[config.mk]
export PLATFORM = asap7
export DESIGN_NAME = fifo_read_port
export DESIGN_NICKNAME = d
export VERILOG_FILES = /design/src/rtl/fifo_read_port_pkg.sv /design/src/rtl/fifo_read_port_skid.sv /design/src/rtl/fifo_read_port.sv
export SDC_FILE = /design/constraint.sdc
export NUM_CORES = 1
export LEC_CHECK = 0
export BUFFER_PORTS_ARGS = -buffer_cell BUFx2_ASAP7_75t_R
export CORE_MARGIN = 1
export CORE_UTILIZATION = 56
export CORNER = TC
export DETAILED_ROUTE_END_ITERATION = 10
export HOLD_SLACK_MARGIN = 3.0
export PLACE_DENSITY = 0.82
export SYNTH_ARGS = -nofsm -noshare
export SYNTH_HDL_FRONTEND = slang
export SYNTH_SLANG_ARGS = --single-unit
[constraint.sdc]
# times in ps, capacitances in fF
create_clock -name clk -period 270 [get_ports clk]
set_input_delay 40.5 -clock clk [delete_from_list [all_inputs] [get_ports clk]]
set_output_delay 40.5 -clock clk [all_outputs]
set_load 5 [all_outputs]
[src/rtl/fifo_read_port_pkg.sv]
// Shared definitions for the FIFO read-side engine.
// Default widths and the output-buffer occupancy type.
package fifo_read_port_pkg;

    localparam int DATA_W_DEF = 8;
    localparam int CNT_W_DEF  = 16;
    localparam int SKID_DEPTH = 2;

    typedef logic [1:0] occ_t;

endpackage

[src/rtl/fifo_read_port_skid.sv]
// Two-entry output buffer with head pointer and occupancy count.
// Ports: i_push/i_data write at tail, i_pop advances head,
// i_clr empties the buffer, o_data is the head word, o_occ the fill level.
module fifo_read_port_skid
    import fifo_read_port_pkg::*;
#(
    parameter int DATA_W = DATA_W_DEF
) (
    input  logic              i_clk,
    input  logic              i_rst_n,
    input  logic              i_clr,
    input  logic              i_push,
    input  logic [DATA_W-1:0] i_data,
    input  logic              i_pop,
    output logic [DATA_W-1:0] o_data,
    output occ_t              o_occ
);

    logic [DATA_W-1:0] r_mem [2];
    logic              r_head;
    occ_t              r_occ;

    logic w_pop;
    logic w_push;
    logic w_tail;

    assign w_pop  = i_pop & (r_occ != 2'd0);
    assign w_push = i_push & ~i_clr & (r_occ != occ_t'(SKID_DEPTH));
    // Tail is the head slot when empty, the other slot when one word is held.
    assign w_tail = r_head ^ r_occ[0];

    always_ff @(posedge i_clk or negedge i_rst_n) begin
        if (!i_rst_n) begin
            r_mem[0] <= '0;
            r_mem[1] <= '0;
            r_head   <= 1'b0;
            r_occ    <= '0;
        end else begin
            if (w_push) begin
                r_mem[w_tail] <= i_data;
            end
            if (w_pop) begin
                r_head <= ~r_head;
            end
            if (i_clr) begin
                r_occ <= '0;
            end else begin
                r_occ <= r_occ + {1'b0, w_push} - {1'b0, w_pop};
            end
        end
    end

    assign o_data = r_mem[r_head];
    assign o_occ  = r_occ;

endmodule

[src/rtl/fifo_read_port.sv]
// Read-side engine: pops the FIFO, captures registered read data,
// and streams words out through a 2-entry buffer (valid/ready).
// Ports: empty/rd/r_data to the FIFO, flush discards buffered and
// in-flight words, m_* is the output stream, occ the buffer fill,
// word_cnt the wrapping count of completed output transfers.
module fifo_read_port
    import fifo_read_port_pkg::*;
#(
    parameter int DATA_W = DATA_W_DEF,
    parameter int CNT_W  = CNT_W_DEF
) (
    input  logic              clk,
    input  logic              reset,
    input  logic              empty,
    output logic              rd,
    input  logic [DATA_W-1:0] r_data,
    input  logic              flush,
    output logic              m_valid,
    input  logic              m_ready,
    output logic [DATA_W-1:0] m_data,
    output logic [1:0]        occ,
    output logic [CNT_W-1:0]  word_cnt
);

    logic             r_inflight;
    logic             r_discard;
    logic [CNT_W-1:0] r_word_cnt;

    occ_t             w_occ;
    logic             w_pop;
    logic             w_capture;
    logic [2:0]       w_load;

    assign m_valid = (w_occ != 2'd0);
    assign w_pop   = m_valid & m_ready;

    // Words that will be held after this edge if we do not pop again.
    assign w_load = {1'b0, w_occ}
                  + {2'b00, r_inflight}
                  - {2'b00, w_pop};

    assign rd = reset & ~empty & ~flush & (w_load < 3'd2);

    // A landing word is dropped if a flush is active now or was last cycle.
    assign w_capture = r_inflight & ~r_discard & ~flush;

    always_ff @(posedge clk or negedge reset) begin
        if (!reset) begin
            r_inflight <= 1'b0;
            r_discard  <= 1'b0;
            r_word_cnt <= '0;
        end else begin
            r_inflight <= rd;
            r_discard  <= flush;
            if (w_pop) begin
                r_word_cnt <= r_word_cnt + CNT_W'(1);
            end
        end
    end

    fifo_read_port_skid #(
        .DATA_W (DATA_W)
    ) u_skid (
        .i_clk   (clk),
        .i_rst_n (reset),
        .i_clr   (flush),
        .i_push  (w_capture),
        .i_data  (r_data),
        .i_pop   (w_pop),
        .o_data  (m_data),
        .o_occ   (w_occ)
    );

    assign occ      = w_occ;
    assign word_cnt = r_word_cnt;

endmodule
Yosys cells after proc, flatten, opt, wreduce, memory -nomap -nowiden:

Cells that the tools add are included.
W data, S select, Z words.

* add/subtract/negate cells: 5
* $mul: 0
* div/mod/pow operators: 0
* order comparisons: 4
* equal/unequal tests: 1
* shift operators: 0
* mux-type cells: 7
* bitwise operators: 16
* reduce and logical (&&, ||, !) cells: 2

Operators with widths (count)
* $mux W8: 4
* $add A16 B1 Y16 const B: 1
* $bwmux W16: 1
* $and A1 B1 Y1: 9
* $demux W8 S1: 1
* $ge A2 B2 Y1 const B: 2
* $not A1 Y1: 4
* $not A1 Y2: 2
* $add A2 B1 Y3: 1
* $lt A3 B2 Y1 const B: 1
* $sub A3 B1 Y3: 1
* $add A2 B1 Y2: 1
* $lt A2 B1 Y1 const B: 1
* $mux W2: 1
* $ne A2 B2 Y1 const B: 1
* $reduce_bool A2 Y1: 1
* $sub A2 B1 Y2: 1
* $logic_and A1 B1 Y1: 1
* $xor A1 B1 Y1: 1

* register bits: 37
* bits in latches: 0
* RAM bits: 0
* memory bits (read-only): 0
* input port bits: 13
* output and inout port bits: 28
* word-level logic and storage cells: 42
* memories kept: 0

Logic depth before layout (Yosys ltp):

Gate-level depths: netlist (run 1).

* depth after elaboration: 8
* mapped depth: 7
* mapped depth without buffers: 5

By module:

Synthesis (run 1) repeated with hierarchy kept, for this count alone.

* cell total of the unflattened synthesis: 213
* area total of the unflattened synthesis: 32.411 um^2

Modules (own cells, without submodules)
* fifo_read_port_skid: times used 1, cells an instance 128, area an instance 19.362 um^2, seq. area each 7.203 um^2
* fifo_read_port: times used 1, cells an instance 85, area an instance 13.049 um^2, seq. area each 6.823 um^2

Worst setup path before layout (run 1):

No wires, ideal clock.

* path type: register to register
* start: register r_word_cnt[5] (netlist: word_cnt[5])
* end: register r_word_cnt[10] (netlist: word_cnt[10])
* setup time: 27.9 ps
* arrival time: 229.8 ps
* required time: 242.1 ps
* path slack: 12.3 ps
* stages on the path, launching flop included: 5
* path buffers: 0
* period minus slack after synthesis: 257.7 ps
* cell sequence: DFFASRHQNx1 > OR4x1 > OR5x1 > OR4x1 > XNOR2x1

* longest elaborated chain between the ends: 1

Ends and longest elaborated chain
* start, declared: RTL line fifo_read_port.sv:27 `logic [CNT_W-1:0] r_word_cnt;`
* start signal, assigned: RTL line fifo_read_port.sv:56 `r_word_cnt <= r_word_cnt + CNT_W'(1);`
* $add A16 B1 Y16: RTL line fifo_read_port.sv:56

No other way between the ends.
A chain may end at the register's enable or synchronous reset.

Worst setup path in the final report (run 1):

* start: register u_skid.r_occ[1] (netlist: u_skid.o_occ[1])
* end: output rd

* longest elaborated chain between the ends: 5
* elaborated cells between the ends (all ways): 6
* classes of those cells: 2 x add/sub; 1 x order compare; 2 x bitwise; 1 x reduce/logical

Ends and longest elaborated chain
* start, declared: RTL line fifo_read_port_skid.sv:21 `occ_t r_occ;`
* start signal, assigned: RTL line fifo_read_port_skid.sv:48 `r_occ <= r_occ + {1'b0, w_push} - {1'b0, w_pop};`
* branches (longest 2 deep; another with $add A2 B1 Y3)
* $sub A3 B1 Y3 *: RTL line fifo_read_port.sv:40 `- {2'b00, w_pop};`
* $lt A3 B2 Y1 *: RTL line fifo_read_port.sv:42 `assign rd = reset & ~empty & ~flush & (w_load < 3'd2);`
* $and A1 B1 Y1 *: RTL line fifo_read_port.sv:42
* end, declared: RTL line fifo_read_port.sv:15 `output logic rd,`

Every way passes the cells marked *.

==> qor.tcl, run 1 <==
set qor(drtAntennaViolNets) 0
set qor(synth_area_leader_cell) {DFFASRHQNx1_ASAP7_75t_R}
set qor(clkTransAtPathRegs_ps) 33
set qor(post_synthesis_sequential_area_ratio_pct) 49.9
set qor(initialDrtViolationCount) 16
set qor(power.density_mw_per_mm2) 20500
set qor(final_layout_size_suffix_gt1_share_pct) 37.8
set qor(synth_xor_xnor_area_share_pct) 8.66
set qor(worstPathArrival_ps) 231
set qor(clock_sink_count) 37
set qor(violations) {setup timing}
set qor(synth_comb_area_leader) {simple AND/OR/NAND/NOR gates}
set qor(post-route-period-util_pct) 100
set qor(cts.root.buffer_cell) {BUFx2_ASAP7_75t_R}
set qor(routed_wire_length_on_m4_um) 50
set qor(crit_path_start_kind) {flop}
set qor(cts_buffer_depth) 2
set qor(rsz0062_at_grt) {true}
set qor(gp_congestion) 0.502
set qor(detail_route.vias_per_cell) 5.83
set qor(clock_network_latency_to_the_later_pin_of_the_worst_skew_pair_ps) 52
set qor(grt_pass1_vias) 1946
set qor(final_design_area_no_fill_um2) 36.2
set qor(yosysTopAreaCellShare_pct) 49.9
set qor(yosys_warnings) 1
set qor(irDropWorstVdd_v) 0.00516
set qor(tritoncts) {done}
set qor(holdCritPathClass) {input port to flop}
set qor(power.leakage_nw) 24.2
set qor(worst_slew_margin_rel_pct) 63.6
set qor(grtUsageTotal_pct) 8.07
set qor(drc_violations) 0
set qor(final-hold-violation-count) 0
set qor(chipWidth_um) 9.09
set qor(ys_types) 24
set qor(final_number_of_max_transition_violations) 0
set qor(routedLengthm2_um) 174
set qor(synthCells) 194
set qor(io-pin-count) 41
set qor(detail_route.wl_per_cell_um) 1.49
set qor(yosys.area_share.adder_pct) 0
set qor(routed_wirelength_um) 512
set qor(dp_hpwl_um) 369
set qor(run_status) {complete, but fails checks}
set qor(post-route-worst-setup-slack_ps) -1.17
set qor(grt_first_pass_wirelength_um) 823
set qor(placeableCoreArea_um2) 47.4
set qor(worst-slew-pin-transition_ps) 117
set qor(setup.worst_path.class) {flop to output pin}
set qor(vias) 2004
set qor(placement.io_buffers) 40
set qor(final-setup-viol-count) 1
set qor(synth.area.top_cells) {DFFASRHQNx1_ASAP7_75t_R (50%), XNOR2x2_ASAP7_75t_R (6.8%), INVx1_ASAP7_75t_R (5.4%), AO21x1_ASAP7_75t_R (5.3%), OA21x2_ASAP7_75t_R (4.7%)}
set qor(post-place-ws_ps) 11.9
set qor(fmax_mhz) 3690
set qor(std_cell_rows) 25
set qor(synth.avg_cell_area_um2) 0.145
set qor(htree_levels) 2
set qor(final_stage_net_count) 306
set qor(synth_compound_area_share_pct) 16.4
set qor(clock-skew-final_ps) 4.91
set qor(setup.worst_path.end_class) {output pin}
set qor(dr_wl_m3_um) 266
set qor(antenna-diode-count) 0
set qor(first_pass_iters) 2
set qor(cts_inserted_buffers) 5
set qor(crit_path_max_fanout) 4
set qor(global_route.overflow_total) 0
set qor(floorplan.initialDensity_pct) 59.4
set qor(dpl_cell_area_um2) 34.6
set qor(simple_gate_share_of_the_synthesized_area_pct) 16.9
set qor(post_synth_instance_area_um2) 28.1
set qor(floorplan.die_area_um2) 82.6
set qor(worstPathRequired_ps) 230
set qor(grt_start_max_net_pins) 38
set qor(postSynthRegisterBits) 37
set qor(cap_viol_max_count) 0
set qor(syn_to_final_growth_pct) 28.8
set qor(layout_min_cycle_time_ps) 271
set qor(die_h_um) 9.09
-- synth_stat cells --
| master | instances |
|---|---|
| OA211x2_ASAP7_75t_R | 3 |
| OR4x1_ASAP7_75t_R | 7 |
| NAND2x1_ASAP7_75t_R | 11 |
| XNOR2x1_ASAP7_75t_R | 2 |
| INVx2_ASAP7_75t_R | 1 |
| OR3x1_ASAP7_75t_R | 4 |
| OA21x2_ASAP7_75t_R | 13 |
| AND2x2_ASAP7_75t_R | 6 |
| NOR2x1_ASAP7_75t_R | 10 |
| AND3x1_ASAP7_75t_R | 6 |
| TIEHIx1_ASAP7_75t_R | 1 |
| OR2x2_ASAP7_75t_R | 3 |
| BUFx3_ASAP7_75t_R | 5 |
| INVx1_ASAP7_75t_R | 35 |
| BUFx2_ASAP7_75t_R | 3 |
| XOR2x2_ASAP7_75t_R | 1 |
| AO21x1_ASAP7_75t_R | 17 |
| DFFASRHQNx1_ASAP7_75t_R | 37 |
| AOI211x1_ASAP7_75t_R | 1 |
| AND4x1_ASAP7_75t_R | 3 |
| OAI21x1_ASAP7_75t_R | 2 |
| XNOR2x2_ASAP7_75t_R | 12 |
| OR5x1_ASAP7_75t_R | 2 |
| AOI21x1_ASAP7_75t_R | 9 |
-- path summary, 6_finish.rpt --
check / startpoint / to / slack, ps / cells after the start
min in group asynchronous: reset / word_cnt[15] / 14 / 2
worst min-delay path: r_data[3] / u_skid.r_mem[11] / 6 / 2
max in group asynchronous: reset / u_skid.r_head / 220 / 2
worst max register to register: u_skid.r_head / u_skid.r_mem[15] / 3 / 6
worst min register to register: u_skid.r_mem[1] / u_skid.r_mem[1] / 71 / 2
worst max-delay path: u_skid.o_occ[1] / rd / -1 / 4
-- placed cells by master (no fill, tap or decap), types with 4 or more instances in the layout --
master / Yosys / layout
NAND2x1_ASAP7_75t_R: 11 / 11
OR3x1_ASAP7_75t_R: 4 / 4
AND3x1_ASAP7_75t_R: 6 / 6
BUFx3_ASAP7_75t_R: 5 / 27
INVx1_ASAP7_75t_R: 35 / 35
AO21x1_ASAP7_75t_R: 17 / 17
AND2x2_ASAP7_75t_R: 6 / 6
OA21x2_ASAP7_75t_R: 13 / 13
XNOR2x2_ASAP7_75t_R: 12 / 12
TIEHIx1_ASAP7_75t_R: 1 / 37
AOI21x1_ASAP7_75t_R: 9 / 9
NOR2x1_ASAP7_75t_R: 10 / 10
BUFx2_ASAP7_75t_R: 3 / 44
DFFASRHQNx1_ASAP7_75t_R: 37 / 37
OR4x1_ASAP7_75t_R: 7 / 7
-- metrics by stage --
step	hold WS [ps]	TNS, ps	total power, mW	util (%)	std cells
3_3_place_gp	50.4	0	0.635	72.9	325
5_1_grt	4.27	-22.4	0.767	76.4	344
6_report	6.19	-1.17	0.743	76.4	344
2_1_floorplan	19.3	0	0.548	-	230
3_5_place_dp	50.3	0	0.639	72.9	325
4_1_cts	4.53	-5.72	0.721	75.1	338
-- routing by layer --
metal,global-route usage (%),share of wire [%],vias up
M1,-,-,778
M2,16.3,34,1090
M3,17.2,52,115
M4,2.95,9.8,21
M5,2.87,3.9,0
M6,0,0,0
M7,0,0,-
-- kinds of logic (layout without fill, tap and decap cells) --
kind of cell | Yosys count | after routing
AND/OR/NAND/NOR | 52 | 52
buffers and inverters | 44 | 108
XOR/XNOR | 15 | 15
AO/OA/AOI/OAI | 45 | 45
flip-flops | 37 | 37
other | 1 | 37
-- sequential cells by signal, indices dropped and copies added, names as in the netlist --
register and flops:
r_discard 1, r_inflight 1, u_skid.o_occ 2, u_skid.r_head 1, u_skid.r_mem 16, word_cnt 16
-- cell type report --
cell class / instances / area, µm²
tie: 37 / 1.62
timing repair buffer: 64 / 5.13
fill: 248 / 11.2
tap: 50 / 1.46
sequential: 37 / 14.0
multi-input combinational: 112 / 11.8
inverter: 36 / 1.59
clock buffer: 8 / 0.583
-- where the power goes --
group          leakage (nW)  internal (mW)  switching (mW)
Clock                 0.546         0.0297          0.0503
Sequential             6.66          0.230          0.0440
Combinational          17.0          0.187           0.202
-- what timing repair did --
item                                    in CTS  in global routing
hold buffers                                 1                  3
pin swaps                                    1                  1
cloned                                       0                  2
setup buffers                                4                  2
gates resized for setup                      2                 11
endpoints found under the setup margin       9                  9
endpoints found under the hold margin        1                  4
-- critical path, stage by stage (launching register included) --
cell	delay [ps]
DFFASRHQNx1_ASAP7_75t_R	74
OA21x2_ASAP7_75t_R	27
AO21x1_ASAP7_75t_R	16
AND4x1_ASAP7_75t_R	34
BUFx3_ASAP7_75t_R	27
No activity file was read; power rests on OpenSTA's default activity.
==> run 2: changes to the inputs <==
==> constraint.sdc (replaced) <==
# times in ps, capacitances in fF
create_clock -name clk -period 300 [get_ports clk]
set_input_delay 45 -clock clk [delete_from_list [all_inputs] [get_ports clk]]
set_output_delay 45 -clock clk [all_outputs]
set_load 5 [all_outputs]
==> qor.tcl, run 2 (same netlist as run 1, synthesis figures left out) <==
set qor(fmax_mhz) 3450
set qor(grt_first_pass_wirelength_um) 795
set qor(rsz0062_at_grt) {false}
set qor(final_common_cell) {BUFx2_ASAP7_75t_R}
set qor(worstPathArrival_ps) 245
set qor(clock_network_latency_to_the_later_pin_of_the_worst_skew_pair_ps) 53
set qor(drtAntennaViolNets) 0
set qor(final-hold-violation-count) 0
set qor(irDropWorstVdd_v) 0.00448
set qor(seqCellArea_um2) 14.0
set qor(placement.io_buffers) 40
set qor(cell_count_after_placement) 318
set qor(clock_sink_count) 37
set qor(clock-skew-final_ps) 5.90
set qor(most-common-layout-cells) {BUFx2_ASAP7_75t_R (45), DFFASRHQNx1_ASAP7_75t_R (37), TIEHIx1_ASAP7_75t_R (37), INVx1_ASAP7_75t_R (35), AO21x1_ASAP7_75t_R (17)}
set qor(final_stage_net_count) 290
set qor(die_h_um) 9.09
set qor(holdCritPathClass) {input port to flop}
set qor(post-route-period-util_pct) 96.5
set qor(final-setup-viol-count) 0
set qor(power.density_mw_per_mm2) 18800
set qor(floorplan.die_area_um2) 82.6
set qor(clkTransAtPathRegs_ps) 36
set qor(dr_wl_m3_um) 236
set qor(final_number_of_max_transition_violations) 0
set qor(crit_path_start_kind) {flop}
set qor(std_cell_rows) 25
set qor(dpl_cell_area_um2) 33.9
set qor(routed_wirelength_um) 478
set qor(grtUsageTotal_pct) 7.85
set qor(floorplan.initialDensity_pct) 59.4
set qor(worst-slew-pin-transition_ps) 108
set qor(setup.worst_path.class) {flop to output pin}
set qor(run_status) {completed}
set qor(antenna-diode-count) 0
set qor(hold_path_depth) 2
set qor(power.leakage_nw) 22.6
set qor(tritoncts) {done}
set qor(first_pass_iters) 2
set qor(crit_path_max_fanout) 8
set qor(final_design_area_no_fill_um2) 35.0
set qor(finalNonFillerCells) 328
set qor(cap_viol_max_count) 0
set qor(detail_route.wl_per_cell_um) 1.46
set qor(global_route.overflow_total) 0
set qor(setup.worst_path.end_class) {output pin}
set qor(syn_to_final_growth_pct) 24.6
set qor(layout_min_cycle_time_ps) 290
set qor(chipWidth_um) 9.09
set qor(htree_levels) 2
set qor(vias) 1914
set qor(detail_route.vias_per_cell) 5.84
set qor(fin_tns_setup_ps) 0
set qor(grt_pass1_vias) 1836
set qor(cts.root.buffer_cell) {BUFx2_ASAP7_75t_R}
set qor(cts_inserted_buffers) 5
set qor(worstPathRequired_ps) 255
set qor(grt_start_max_net_pins) 38
set qor(initialDrtViolationCount) 16
set qor(multiInputGateArea_um2) 11.8
set qor(cts_buffer_depth) 2
set qor(gp_congestion) 0.495
set qor(drc_violations) 0
set qor(io-pin-count) 41
set qor(placeableCoreArea_um2) 47.4
set qor(n_fill_cell) 262
set qor(worst_slew_margin_rel_pct) 66.2
set qor(routedLengthm2_um) 171
set qor(final_layout_size_suffix_gt1_share_pct) 34.2
set qor(dp_hpwl_um) 364
set qor(r2r.worst_path.cells) 4
set qor(routed_wire_length_on_m4_um) 45
-- run 2: layout make-up --
| cell class | count | area share [%] |
|---|---|---|
| inverter | 36 | 4.54 |
| clock buffer | 8 | 2.62 |
| tap | 50 | 4.16 |
| sequential | 37 | 40.0 |
| timing repair buffer | 48 | 10.3 |
| tie | 37 | 4.62 |
| multi-input combinational | 112 | 33.7 |
-- run 2: repair_timing --
item | CTS | global route
hold buffers | 1 | 0
setup buffers | 0 | 1
endpoints found under the setup margin | 0 | 4
resized for setup | 0 | 1
hold endpoints to repair | 1 | 0
-- run 2: layer usage --
metal	global-route usage (%)	share of wire, %
M2	15.9	36
M3	15.9	49
M4	2.79	9.4
M5	3.84	5.0
M6	0	0
M7	0	0
-- run 2: worst paths after layout --
check | from | end | slack, ps
setup / recovery | u_skid.o_occ[1] | rd | 10
hold / removal | r_data[6] | u_skid.r_mem[6] | 7
setup reg to reg | word_cnt[2] | word_cnt[10] | 29
hold reg to reg | u_skid.r_mem[3] | u_skid.r_mem[3] | 70
max in group asynchronous | reset | u_skid.r_mem[12] | 246
min in group asynchronous | reset | word_cnt[6] | 21
-- run 2: worst max-delay path, cell delays in order (launching register included) --
cell and delay (ps):
DFFASRHQNx1_ASAP7_75t_R 64, BUFx3_ASAP7_75t_R 28, OA21x2_ASAP7_75t_R 24, AO21x1_ASAP7_75t_R 16, AND4x1_ASAP7_75t_R 35, BUFx3_ASAP7_75t_R 26
-- run 2: report_power, final --
part	switching (mW)	internal, mW
clock network	0.0471	0.0531
registers	0.0441	0.207
logic	0.170	0.137
-- run 2: metrics by stage --
step / hold WS (ps) / util [%] / setup slack [ps] / power, mW
3_5_place_dp: 55.0 / 71.6 / 34.7 / 0.561
2_1_floorplan: 23.8 / - / 42.3 / 0.494
3_3_place_gp: 55.0 / 71.6 / 38.2 / 0.557
4_1_cts: 5.96 / 73.7 / 3.18 / 0.658
5_1_grt: 3.38 / 73.9 / 1.25 / 0.681
6_report: 6.98 / 73.9 / 10.5 / 0.658
==> run 3: changes to the inputs <==
--- a/config.mk
+++ b/config.mk
@@ -5,13 +5,13 @@
 export SDC_FILE = /design/constraint.sdc
 export NUM_CORES = 1
 export LEC_CHECK = 0
-export BUFFER_PORTS_ARGS = -buffer_cell BUFx2_ASAP7_75t_R
+export BUFFER_PORTS_ARGS = -buffer_cell BUFx3_ASAP7_75t_R
 export CORE_MARGIN = 1
-export CORE_UTILIZATION = 56
+export CORE_UTILIZATION = 25
 export CORNER = TC
 export DETAILED_ROUTE_END_ITERATION = 10
-export HOLD_SLACK_MARGIN = 3.0
-export PLACE_DENSITY = 0.82
+export HOLD_SLACK_MARGIN = 6.0
+export PLACE_DENSITY = 0.45
 export SYNTH_ARGS = -nofsm -noshare
 export SYNTH_HDL_FRONTEND = slang
 export SYNTH_SLANG_ARGS = --single-unit
==> qor.tcl, run 3 (same netlist as run 1, synthesis figures left out) <==
set qor(floorplan.initialDensity_pct) 26.0
set qor(holdCritPathClass) {input port to flop}
set qor(rr_endpoint) {word_cnt[11]}
set qor(n_fill_cell) 559
set qor(grt_start_max_net_pins) 38
set qor(power.leakage_nw) 24.4
set qor(totalPowerFinal_mw) 0.653
set qor(final_number_of_max_transition_violations) 0
set qor(worst-slew-pin-transition_ps) 115
set qor(global_route.overflow_total) 0
set qor(syn_to_final_growth_pct) 30.8
set qor(io-pin-count) 41
set qor(routed_wirelength_um) 558
set qor(placement.io_buffers) 40
set qor(critical_path.reg2reg.startpoint) {word_cnt[2]}
set qor(cts_buffer_depth) 2
set qor(detail_route.vias_per_cell) 5.32
set qor(irDropWorstVdd_v) 0.00558
set qor(cap_viol_max_count) 0
set qor(run_status) {completed}
set qor(worstPathArrival_ps) 243
set qor(detail_route.wl_per_cell_um) 1.54
set qor(cts_resized) 0
set qor(worst_slew_margin_rel_pct) 64.1
set qor(rsz0062_at_grt) {false}
set qor(fmax_mhz) 3470
set qor(htree_levels) 2
set qor(min_from) {empty}
set qor(final_layout_size_suffix_gt1_share_pct) 36.2
set qor(tritoncts) {done}
set qor(cts_inserted_buffers) 5
set qor(final_common_cell) {BUFx3_ASAP7_75t_R}
set qor(hold_path_depth) 3
set qor(power.density_mw_per_mm2) 17800
set qor(most-common-layout-cells) {BUFx3_ASAP7_75t_R (48), DFFASRHQNx1_ASAP7_75t_R (37), TIEHIx1_ASAP7_75t_R (37), INVx1_ASAP7_75t_R (35), AO21x1_ASAP7_75t_R (17)}
set qor(final-setup-viol-count) 0
set qor(drc_violations) 0
set qor(placeableCoreArea_um2) 108
set qor(drtAntennaViolNets) 0
set qor(dp_hpwl_um) 412
set qor(antenna-diode-count) 0
set qor(final-hold-violation-count) 0
set qor(gp_congestion) 0.510
set qor(die_h_um) 12.6
set qor(crit_path_max_fanout) 8
set qor(initialDrtViolationCount) 23
set qor(clkTransAtPathRegs_ps) 31
set qor(r2r.worst_path.cells) 4
set qor(fin_tns_setup_ps) 0
set qor(std_cell_rows) 38
set qor(layout_min_cycle_time_ps) 288
set qor(clock_network_latency_to_the_later_pin_of_the_worst_skew_pair_ps) 52
set qor(worstHoldEndpoint) {r_inflight}
set qor(clock-skew-final_ps) 4.82
set qor(crit_path_start_kind) {flop}
set qor(setup.worst_path.class) {flop to output pin}
set qor(first_pass_iters) 2
set qor(setup.worst_path.end_class) {output pin}
set qor(grtUsageTotal_pct) 4.33
set qor(chipWidth_um) 12.6
set qor(cts.root.buffer_cell) {BUFx2_ASAP7_75t_R}
set qor(final_stage_net_count) 300
set qor(grt_pass1_vias) 1807
set qor(clock_sink_count) 37
set qor(post-route-period-util_pct) 96.0
set qor(grt_first_pass_wirelength_um) 899
set qor(vias) 1932
set qor(reg2reg_setup_slack_ps) 31
set qor(worstPathRequired_ps) 255
set qor(floorplan.die_area_um2) 159
-- run 3: final cells by class --
| cell class | count | area (µm²) | area share, % |
|---|---|---|---|
| flip-flops and latches | 37 | 14.0 | 38.1 |
| inverters | 36 | 1.59 | 4.32 |
| well taps | 76 | 2.22 | 6.02 |
| multi-input cells | 112 | 11.8 | 32.1 |
| tie cells | 37 | 1.62 | 4.40 |
| clock buffers | 7 | 0.612 | 1.66 |
| repair buffers | 58 | 4.93 | 13.4 |
-- run 3: worst max path at each step --
stage | endpoint | start | slack [ps] | cells after the start
after floorplan | word_cnt[10] | word_cnt[5] | 42 | 4
after global placement | word_cnt[10] | word_cnt[3] | 36 | 4
after detailed placement | word_cnt[10] | word_cnt[3] | 33 | 4
after CTS | m_data[7] | u_skid.r_head | 6 | 4
after global routing | rd | u_skid.o_occ[1] | 0.7 | 5
final | rd | u_skid.o_occ[1] | 12 | 5
-- run 3: critical path: stages (launching register included) --
cell	delay, ps
DFFASRHQNx1_ASAP7_75t_R	63
BUFx3_ASAP7_75t_R	28
OA21x2_ASAP7_75t_R	24
AO21x1_ASAP7_75t_R	15
AND4x1_ASAP7_75t_R	35
BUFx3_ASAP7_75t_R	26
-- run 3: repair_timing --
item | 4_1_cts | 5_1_grt
hold buffers | 5 | 5
setup endpoints to repair | 0 | 4
hold endpoints to repair | 5 | 8
setup buffers | 0 | 1
-- run 3: where the power goes --
part,switching [mW],leakage (nW),internal [mW]
logic,0.171,17.1,0.154
registers,0.0436,6.66,0.207
clock network,0.0454,0.648,0.0314
total,0.260,24.4,0.393
-- run 3: metrics by stage --
step	hold WS, ps	instance area (µm²)	utilization [%]	cells	worst slack, ps
floorplan	23.8	29.7	-	230	42.3
global placement	53.0	35.4	32.7	345	36.3
detailed placement	53.0	35.4	32.7	345	32.6
CTS	6.03	36.3	33.6	357	5.58
global route	7.38	36.8	34.1	363	0.684
finish	10.6	36.8	34.1	363	12.1
-- run 3: per-layer routing --
layer  global-route usage (%)  wire length, µm  up-vias
M7                          0                0        -
M5                       1.15               15        0
M1                          -                -      765
M2                       10.4              248     1082
M6                          0                0        0
M3                       8.01              254       68
M4                       1.78               39       17
